$ cat config.mk
export PLATFORM = ihp-sg13g2
export DESIGN_NAME = vigenere_decode
export DESIGN_NICKNAME = d
export VERILOG_FILES = /design/src/rtl/vigenere_pkg.sv /design/src/rtl/vigenere_shift_comb.sv /design/src/rtl/vigenere_decode.sv
export SDC_FILE = /design/constraint.sdc
export NUM_CORES = 1
export LEC_CHECK = 0
export BUFFER_PORTS_ARGS = -buffer_cell sg13g2_buf_2
export CAP_MARGIN = 30
export CELL_PAD_IN_SITES_DETAIL_PLACEMENT = 2
export CELL_PAD_IN_SITES_GLOBAL_PLACEMENT = 2
export CORE_ASPECT_RATIO = 0.5
export CORE_MARGIN = 18
export CORE_UTILIZATION = 35
export CTS_CLUSTER_SIZE = 8
export DETAILED_ROUTE_END_ITERATION = 8
export PLACE_DENSITY = 0.69
export REMOVE_ABC_BUFFERS = 1
export SLEW_MARGIN = 20
export SYNTH_ARGS = -nofsm -noshare
export SYNTH_HDL_FRONTEND = slang
export SYNTH_SLANG_ARGS = --single-unit
export TNS_END_PERCENT = 5
$ cat constraint.sdc
create_clock -name clock -period 2.6 [get_ports clock]
set_input_delay 0.13 -clock clock [delete_from_list [all_inputs] [get_ports clock]]
set_output_delay 0.13 -clock clock [all_outputs]
set_load 0.02 [all_outputs]
$ cat src/rtl/vigenere_pkg.sv
// Shared ASCII constants and character-class helpers for the Vigenere decoder.
package vigenere_pkg;

    localparam logic [7:0] UC_A      = 8'd65;
    localparam logic [7:0] UC_Z      = 8'd90;
    localparam logic [7:0] LC_A      = 8'd97;
    localparam logic [7:0] LC_Z      = 8'd122;
    localparam logic [5:0] ALPHA_LEN = 6'd26;

    function automatic logic is_upper(input logic [7:0] c);
        return (c >= UC_A) && (c <= UC_Z);
    endfunction

    function automatic logic is_lower(input logic [7:0] c);
        return (c >= LC_A) && (c <= LC_Z);
    endfunction

    function automatic logic is_alpha(input logic [7:0] c);
        return is_upper(c) || is_lower(c);
    endfunction

    // Alphabet offset (0..25) of a letter, case-insensitive; callers ensure c is a letter.
    function automatic logic [4:0] letter_offset(input logic [7:0] c);
        logic [7:0] base;
        base = is_upper(c) ? UC_A : LC_A;
        return 5'(c - base);
    endfunction

endpackage

$ cat src/rtl/vigenere_shift_comb.sv
// Combinational single-character Vigenere back-shift; case preserved, non-letters unchanged.
module vigenere_shift_comb
    import vigenere_pkg::*;
(
    input  logic [7:0] in_ch,
    input  logic [4:0] shift,
    output logic [7:0] out_ch
);

    logic [7:0] base;
    logic [5:0] off;
    logic [5:0] p;

    // Subtract the shift in 6-bit space; a set sign bit means the letter wrapped past 'A'.
    always_comb begin
        base   = UC_A;
        off    = '0;
        p      = '0;
        out_ch = in_ch;
        if (is_alpha(in_ch)) begin
            base = is_upper(in_ch) ? UC_A : LC_A;
            off  = 6'(in_ch - base);
            p    = off - {1'b0, shift};
            if (p[5]) begin
                p = p + ALPHA_LEN;
            end
            out_ch = base + {2'b00, p};
        end
    end

endmodule

$ cat src/rtl/vigenere_decode.sv
// Streaming Vigenere decipher: runtime-loaded key, valid/ready in and out, one output register.
module vigenere_decode
    import vigenere_pkg::*;
#(
    parameter int unsigned KEY_MAX_LEN = 16,
    parameter int unsigned KEY_IDX_W   = $clog2(KEY_MAX_LEN)
) (
    input  logic                 clock,
    input  logic                 reset_n,
    input  logic                 key_clear,
    input  logic                 key_load_valid,
    input  logic [7:0]           key_load_char,
    input  logic                 msg_restart,
    input  logic                 in_valid,
    output logic                 in_ready,
    input  logic [7:0]           in_char,
    output logic                 out_valid,
    input  logic                 out_ready,
    output logic [7:0]           out_char,
    output logic [KEY_IDX_W:0]   key_len,
    output logic                 key_full
);

    // Key stored as shift amounts (0..25) rather than raw ASCII.
    logic [4:0]           key_mem [KEY_MAX_LEN];

    logic [KEY_IDX_W:0]   key_len_q, key_len_d;
    logic [KEY_IDX_W-1:0] key_idx_q, key_idx_d;
    logic                 out_valid_q, out_valid_d;
    logic [7:0]           out_char_q, out_char_d;

    logic                 key_empty;
    logic                 key_full_w;
    logic                 load_ok;
    logic                 in_fire;
    logic [4:0]           cur_shift;
    logic [7:0]           decoded;
    logic [KEY_IDX_W:0]   idx_inc;

    assign key_empty  = (key_len_q == '0);
    assign key_full_w = (key_len_q == (KEY_IDX_W+1)'(KEY_MAX_LEN));
    assign load_ok    = key_load_valid && is_alpha(key_load_char) && !key_full_w;
    assign in_ready   = !out_valid_q || out_ready;
    assign in_fire    = in_valid && in_ready;
    assign cur_shift  = key_empty ? 5'd0 : key_mem[key_idx_q];
    assign idx_inc    = {1'b0, key_idx_q} + (KEY_IDX_W+1)'(1);

    assign out_valid  = out_valid_q;
    assign out_char   = out_char_q;
    assign key_len    = key_len_q;
    assign key_full   = key_full_w;

    vigenere_shift_comb u_shift (
        .in_ch  (in_char),
        .shift  (cur_shift),
        .out_ch (decoded)
    );

    // Key length and index: clear > load > restart > stream advance.
    always_comb begin
        key_len_d = key_len_q;
        key_idx_d = key_idx_q;
        if (key_clear) begin
            key_len_d = '0;
            key_idx_d = '0;
        end else if (load_ok) begin
            key_len_d = key_len_q + (KEY_IDX_W+1)'(1);
            key_idx_d = '0;
        end else if (msg_restart) begin
            key_idx_d = '0;
        end else if (in_fire && is_alpha(in_char) && !key_empty) begin
            key_idx_d = (idx_inc == key_len_q) ? '0 : idx_inc[KEY_IDX_W-1:0];
        end
    end

    // Output stage: capture on input transfer, drop valid once consumed, otherwise hold.
    always_comb begin
        out_valid_d = out_valid_q;
        out_char_d  = out_char_q;
        if (in_fire) begin
            out_valid_d = 1'b1;
            out_char_d  = decoded;
        end else if (out_ready) begin
            out_valid_d = 1'b0;
        end
    end

    // Control and output state registers.
    always_ff @(posedge clock or negedge reset_n) begin
        if (!reset_n) begin
            key_len_q   <= '0;
            key_idx_q   <= '0;
            out_valid_q <= 1'b0;
            out_char_q  <= 8'd0;
        end else begin
            key_len_q   <= key_len_d;
            key_idx_q   <= key_idx_d;
            out_valid_q <= out_valid_d;
            out_char_q  <= out_char_d;
        end
    end

    // Key storage has no reset; entries beyond key_len are never read.
    always_ff @(posedge clock) begin
        if (load_ok && !key_clear) begin
            key_mem[key_len_q[KEY_IDX_W-1:0]] <= letter_offset(key_load_char);
        end
    end

endmodule

==> results of run 1 <==
-- synth_stat cells, drive strengths merged --
cell type	number	area share [%]
or2	5	0.45
and2	6	0.54
xor2	7	1.0
nor3	14	1.4
nand3	18	1.6
and3	2	0.25
nor4	8	1.2
a22oi	10	1.1
a21oi	32	3.0
o21ai	14	1.3
nor2b	6	0.54
or3	2	0.25
xnor2	14	2.0
inv	15	0.83
tiehi	1	0.072
a221oi	8	1.2
mux4	14	5.3
nor2	51	3.7
nand4	9	0.97
or4	3	0.45
nand2	29	2.1
a21o	6	0.76
dfrbpq	98	48
nand2b	11	0.99
nand3b	1	0.13
buf	33	3.8
mux2	96	17
-- cell type report --
cell class	count	area, um2	share of cell area [%]
Clock buffer	17	749	6.32
Clock inverter	14	76.2	0.642
Inverter	15	83.5	0.704
Multi-Input combinational cell	366	4780	40.3
Sequential cell	98	4800	40.5
Tie cell	80	581	4.90
Timing Repair Buffer	92	793	6.69
-- through the flow --
step                      power, W  hold WS [ps]  instance area (um2)  std cells
final                      0.00384          31.6                11900        682
after global routing       0.00397         0.154                11900        682
after CTS                  0.00387         0.204                11800        679
after detailed placement   0.00244           286                11000        646
after global placement     0.00243           279                11000        646
after floorplan            0.00233           186                10200        559
-- worst paths after layout --
path / start / endpoint / slack [ps] / cells after the start
min reg2reg: out_char[1] / out_char[1] / 290 / 2
max reg2reg: key_idx_q[0] / out_char[5] / 210 / 12
max in group asynchronous: reset_n / out_char[7] / 2220 / 2
min in group asynchronous: reset_n / out_char[0] / 90 / 1
max: key_idx_q[0] / out_char[5] / 210 / 12
min: in_char[6] / out_char[6] / 30 / 2
-- cell families after synthesis --
| family | synth area share (%) |
|---|---|
| compound gates | 7.25 |
| xor+xnor | 3.03 |
| buf+inv | 4.64 |
| flops | 47.8 |
| mux | 22.7 |
| other cells | 0.0722 |
| simple gates | 14.6 |
-- flip-flops by register name, indices dropped and copies added, names as in the netlist --
signal,flops
key_idx_q,4
out_valid,1
out_char,8
key_len,5
key_mem,80
-- power by group through the flow --
stage | Clock, W | Combinational, W | Sequential, W
3_5_place_dp | 0 | 0.000292 | 0.00215
5_1_grt | 0.00150 | 0.000332 | 0.00213
6_report | 0.00142 | 0.000298 | 0.00213
4_1_cts | 0.00145 | 0.000297 | 0.00213
3_3_place_gp | 0 | 0.000286 | 0.00214
2_1_floorplan | 0 | 0.000175 | 0.00215
-- routing by layer --
layer | routed length, um | vias up | track usage (%) | share of wire (%)
Metal5 | 0 | - | 0 | 0
Metal4 | 51 | 0 | 0 | 0.24
Metal3 | 9450 | 16 | 11.0 | 44
Metal2 | 11900 | 1845 | 17.0 | 56
Metal1 | - | 2179 | - | -
-- what timing repair did --
| action | 4_1_cts | 5_1_grt |
|---|---|---|
| setup endpoints to repair | 0 | 6 |
| hold buffers | 2 | 1 |
| setup buffers | 0 | 2 |
| endpoints found under the hold margin | 2 | 1 |
| gates resized for setup | 0 | 2 |
==> impl_summary.log, run 1 <==
INFO  metric clock_tree_from_tritoncts = done
INFO  metric post_synth.cell_area_avg = 19.6 um2
INFO  metric critPathArrivalTime = 2580 ps
INFO  metric grt_pass1_wl = 33200 um
INFO  metric timing.hold.worst.class = in2reg
INFO  metric totalNegativeSetupSlack = 0 ps
INFO  metric routed_wl = approximately 21000 um
INFO  metric design.final.nets = 693
INFO  metric path_max_fanout = 7
INFO  metric die_width = 276 um
INFO  metric finalWeightedCongestion = ~0.46
INFO  metric critPathCaptureType = flip-flop
INFO  metric crit_path_top_delay_cell = a221oi_1
INFO  metric post-route-util = a little over two fifths
INFO  metric share_comb_of_total_power = approximately 7.7%
INFO  metric layout-area-overhead-vs-synth = 18.0%
INFO  metric yosysWarningCount = 1
INFO  metric final_period_minus_worst_setup_slack = roughly 2400 ps
INFO  metric fmax = about 420 MHz
INFO  metric critical_path.startpoint_type = flip-flop
INFO  metric number_of_fill_cells = 1806
INFO  metric core_area = 0.0280 mm2
INFO  metric max_cap_violations = 0
INFO  metric timing.max_slew.rel_slack = 76.7%
INFO  metric leakagePower = 1050 nW
INFO  metric place_hpwl = ~17000 um
INFO  metric crit_path_frequent_cell = mux2_1
INFO  metric cts-root-to-sink-buffers = 2
INFO  metric port-buffer-count = 37
INFO  metric drc = 0
INFO  metric number_of_top_level_design_ports = 39
INFO  metric dr.pass1.iters = 4
INFO  metric finalWorstSetupSlack = ~200 ps
INFO  metric maximum_number_of_pins_on_one_net_before_global_route_repair = 17
INFO  metric cpPeakStageDelay = approximately 300 ps
INFO  metric num_antenna_cells = 0
INFO  metric cts.reportedPaths.clkPinSlew = around 30 ps
INFO  metric outcome = complete, but fails checks
INFO  metric clock_latency_at_the_later_pin_of_the_worst_skew_pair = approximately 300 ps
INFO  metric criticalPathCategory = reg2reg
INFO  metric routed_via_density = a little under 6
INFO  metric detailroute.via_count = 4040
INFO  metric internal_power = 0.00317 W
INFO  metric power.share.switching = about 17%
INFO  metric final.period_utilization = 92.1%
INFO  metric cts_num_sinks = 98
INFO  metric tapcell.inserted = 0
INFO  metric route.antenna.remaining_nets = 0
INFO  metric skew = about 5.7 ps
INFO  metric syn_inst = a little over 500
INFO  metric cts_max_level = 4
INFO  metric layout_commonest_cell = dfrbpq_1
INFO  metric violations = max-fanout violations
INFO  metric drive_gt1_share = about a tenth
INFO  metric tightest_slew = 583 ps
INFO  metric grt_usage = slightly below 7%
INFO  metric maxSlewViolCount = 0
INFO  metric grt_pass1_vias = approximately 4600
INFO  metric critical-path-top-delay-family = compound AO/OA/AOI/OAI gates
INFO  metric detail_route.wl_per_cell = 31.4 um
INFO  metric dpl_worst_slack = about 150 ps
INFO  metric synth.ff_latch_count = around 100
INFO  metric ctsRootBufferMaster = buf_8
INFO  metric count_of_buffer_and_inverter_cells_on_the_critical_path = 2
INFO  metric row_count = 31
INFO  metric synth.lib_cells_used.distinct = 38
INFO  metric ir_drop = 8.73 mV
INFO  metric netlist_area_pre_place = between 0.01 and 0.015 mm2
INFO  metric cp.required = 2780 ps
INFO  metric die_area = 0.0430 mm2
INFO  metric drt_iter0_drc = approximately 130
INFO  metric p_clk_share = 36.9%
INFO  metric layout_common_cells = dfrbpq_1 (98), mux2_1 (95), tiehi (80)
INFO  metric ys_seq_area_share = a little under half
INFO  metric number_of_max_fanout_violations_in_the_final_report = 1
INFO  metric netSwitchingPower = 0.000672 W
INFO  metric hold_violations = 0
INFO  metric power_density = 324 mW/mm2
INFO  metric globalRoute.totalOverflow = 0
INFO  metric unrepaired_setup_endpoints_after_global_routing = true
INFO  metric setup_viol = 0
INFO  metric crit_path_cell_trace = buf_2, mux2_1, mux4_1, a221oi_1, buf_1, o21ai_1, a21oi_1, or4_2, nand3_1, nand4_1, mux2_1, a21o_1
INFO  metric power_frac_seq = roughly 55%
INFO  metric die_h = 156 um
INFO  metric effective_utilization_at_floorplan = 35.9%
INFO  metric numCtsBuffers = 17
INFO  metric initial_antenna_violation_count = 0
Note: power is estimated with default switching activity, not from simulation.
==> inputs of run 2 (changes only) <==
- BUFFER_PORTS_ARGS: -buffer_cell sg13g2_buf_2 -> default
- DONT_BUFFER_PORTS: default -> 1
- GPL_TIMING_DRIVEN: default -> 0
- PLACE_DENSITY: 0.69 -> 0.67
==> run 2 against run 1 <==
Effect of this change: sequential cell count unchanged; combinational power shrank 12%; clock skew decreased by 1.3 ps; critical path type unchanged; first-iteration DRC count rose by 3.1%; critical endpoint is now key_mem[7][1]; largest cell class is now multi-input combinational cells; the run still ends with max-fanout violations unresolved; fmax fell by 2.3%; critical path depth is 1 lower.
==> impl_summary.log, run 2 (synthesis gave the netlist of run 1 again) <==
INFO  metric dr.pass1.iters = 4
INFO  metric critPathArrivalTime = 2630 ps
INFO  metric initial_antenna_violation_count = 0
INFO  metric die_area = 0.0430 mm2
INFO  metric count_of_buffer_and_inverter_cells_on_the_critical_path = 4
INFO  metric grt_pass1_wl = 32200 um
INFO  metric crit_path_top_delay_cell = nor2_1
INFO  metric number_of_fill_cells = 1797
INFO  metric port-buffer-count = 0
INFO  metric tightest_slew = 521 ps
INFO  metric ff2ff_setup_slack = 150 ps
INFO  metric routed_wl = 21200 um
INFO  metric final.period_utilization = 94.3%
INFO  metric ir_drop = 12.3 mV
INFO  metric setup_viol = 0
INFO  metric fmax = 408 MHz
INFO  metric maxSlewViolCount = 0
INFO  metric layout_common_cells = dfrbpq_1 (98), mux2_1 (95), tiehi (80)
INFO  metric criticalPathCategory = reg2reg
INFO  metric cts-root-to-sink-buffers = 2
INFO  metric unrepaired_setup_endpoints_after_global_routing = true
INFO  metric ctsRootBufferMaster = buf_8
INFO  metric timing.hold.worst.class = in2reg
INFO  metric worstReg2RegEnd = key_mem[7][1]
INFO  metric hold_violations = 0
INFO  metric number_of_top_level_design_ports = 39
INFO  metric finalWorstSetupSlack = ~150 ps
INFO  metric timing.rr.start = key_len[2]
INFO  metric timing.max_slew.rel_slack = approximately four fifths
INFO  metric die_width = about 280 um
INFO  metric outcome = complete, but fails checks
INFO  metric clock_tree_from_tritoncts = done
INFO  metric place_hpwl = roughly 16000 um
INFO  metric num_antenna_cells = 0
INFO  metric critical-path-top-delay-family = simple AND/OR/NAND/NOR gates
INFO  metric max_cap_violations = 0
INFO  metric drc = 0
INFO  metric worst_setup_path_endpoint = key_mem[7][1]
INFO  metric maximum_number_of_pins_on_one_net_before_global_route_repair = 19
INFO  metric cts.reportedPaths.clkPinSlew = 30 ps
INFO  metric grt_usage = 6.62%
INFO  metric worst_hold_path.num_cells = 3
INFO  metric detailroute.via_count = 4020
INFO  metric largest_register_ffs = 80
INFO  metric routed_via_density = 6.22
INFO  metric drt_iter0_drc = 135
INFO  metric numCtsBuffers = 17
INFO  metric layout-area-overhead-vs-synth = 16.0%
INFO  metric path_max_fanout = 8
INFO  metric leakagePower = around 1100 nW
INFO  metric effective_utilization_at_floorplan = a little over a third
INFO  metric critPathCaptureType = flip-flop
INFO  metric detail_route.wl_per_cell = 32.8 um
INFO  metric cts_num_sinks = between 90 and 100
INFO  metric cts_max_level = 4
INFO  metric globalRoute.totalOverflow = 0
INFO  metric tapcell.inserted = 0
INFO  metric final_period_minus_worst_setup_slack = 2450 ps
INFO  metric worst_setup_path_startpoint = key_len[2]
INFO  metric cp_num_cells = 11
INFO  metric die_h = 156 um
INFO  metric clock_latency_at_the_later_pin_of_the_worst_skew_pair = 300 ps
INFO  metric crit_path_frequent_cell = buf_1
INFO  metric reg2regPathDepth = 11
INFO  metric post-route-util = 41.6%
INFO  metric design.final.nets = 657
INFO  metric crit_path_cell_trace = buf_1, buf_2, nor4_2, buf_1, buf_1, and2_1, nor3_2, nor2b_2, nand3_1, nor2_1, mux2_1
INFO  metric violations = max-fanout violations
INFO  metric grt_pass1_vias = about 4400
INFO  metric cpPeakStageDelay = about 400 ps
INFO  metric critical_path.startpoint_type = flip-flop
INFO  metric finalWeightedCongestion = 0.457
INFO  metric skew = 4.39 ps
INFO  metric route.antenna.remaining_nets = 0
INFO  metric row_count = 31
INFO  metric dpl_worst_slack = -288 ps
INFO  metric drive_gt1_share = 8.98%
INFO  metric power_density = 328 mW/mm2
INFO  metric layout_commonest_cell = dfrbpq_1
INFO  metric cp.required = 2780 ps
INFO  metric number_of_max_fanout_violations_in_the_final_report = 1
INFO  metric core_area = roughly 0.028 mm2
==> run 2: changes by cell type in the layout (fill, tap and decap cells not counted), sizes merged <==
cell / previous run / this run
buf: 106 / 65
dlygate4sd3: 3 / 8
==> run 2: metal layers <==
metal	track usage, %	routed length [um]
Metal3	10.8	9210
Metal4	0	132
Metal2	16.4	11900
Metal5	0	2
==> run 2: worst min-delay path by stage <==
| stage | from | to | slack [ps] |
|---|---|---|---|
| after floorplan | key_clear | key_len[0] | 190 |
| after global placement | key_clear | key_len[3] | 190 |
| after detailed placement | key_clear | key_len[4] | 190 |
| after CTS | msg_restart | key_idx_q[1] | 2 |
| after global routing | msg_restart | key_idx_q[3] | 20 |
| final | msg_restart | key_idx_q[1] | 20 |
==> run 2: area by class of cell <==
cell class | count | area (um2) | share of cell area (%)
Multi-Input combinational cell | 366 | 4820 | 41.4
Sequential cell | 98 | 4800 | 41.2
Clock buffer | 17 | 749 | 6.43
Tie cell | 80 | 581 | 4.98
Timing Repair Buffer | 56 | 546 | 4.68
Inverter | 15 | 83.5 | 0.716
Clock inverter | 14 | 76.2 | 0.654
==> run 2: where the power goes <==
group / internal, W / switching, W / total (W)
Clock: 0.000937 / 0.000480 / 0.00142
Combinational: 0.000115 / 0.000148 / 0.000263
Sequential: 0.00211 / 0.0000308 / 0.00214
Total: 0.00316 / 0.000659 / 0.00382
==> run 2: worst reg2reg max path, stage delays in order, from the launching register on <==
cell,delay [ps]
dfrbpq_1,170
buf_1,200
buf_2,210
nor4_2,70
buf_1,80
buf_1,90
and2_1,150
nor3_2,240
nor2b_2,210
nand3_1,280
nor2_1,400
mux2_1,240
==> run 2: timing repair <==
action / CTS / global route
endpoints found under the hold margin: 43 / 1
hold buffers: 7 / 1
gates resized for setup: 12 / 15
pin swaps: 4 / 6
setup endpoints to repair: 18 / 50
setup buffers: 6 / 9
==> run 2: per-stage QoR <==
step           TNS, ps  cell area [um2]  instances  hold slack (ps)  total power [W]
3_5_place_dp     -1790            10500        588              193          0.00239
5_1_grt           -531            11700        646             20.3          0.00395
4_1_cts          -61.2            11500        632             2.05          0.00384
6_report             0            11700        646             18.2          0.00382
3_3_place_gp     -4910            10200        559              190          0.00238
2_1_floorplan        0            10200        559              186          0.00233
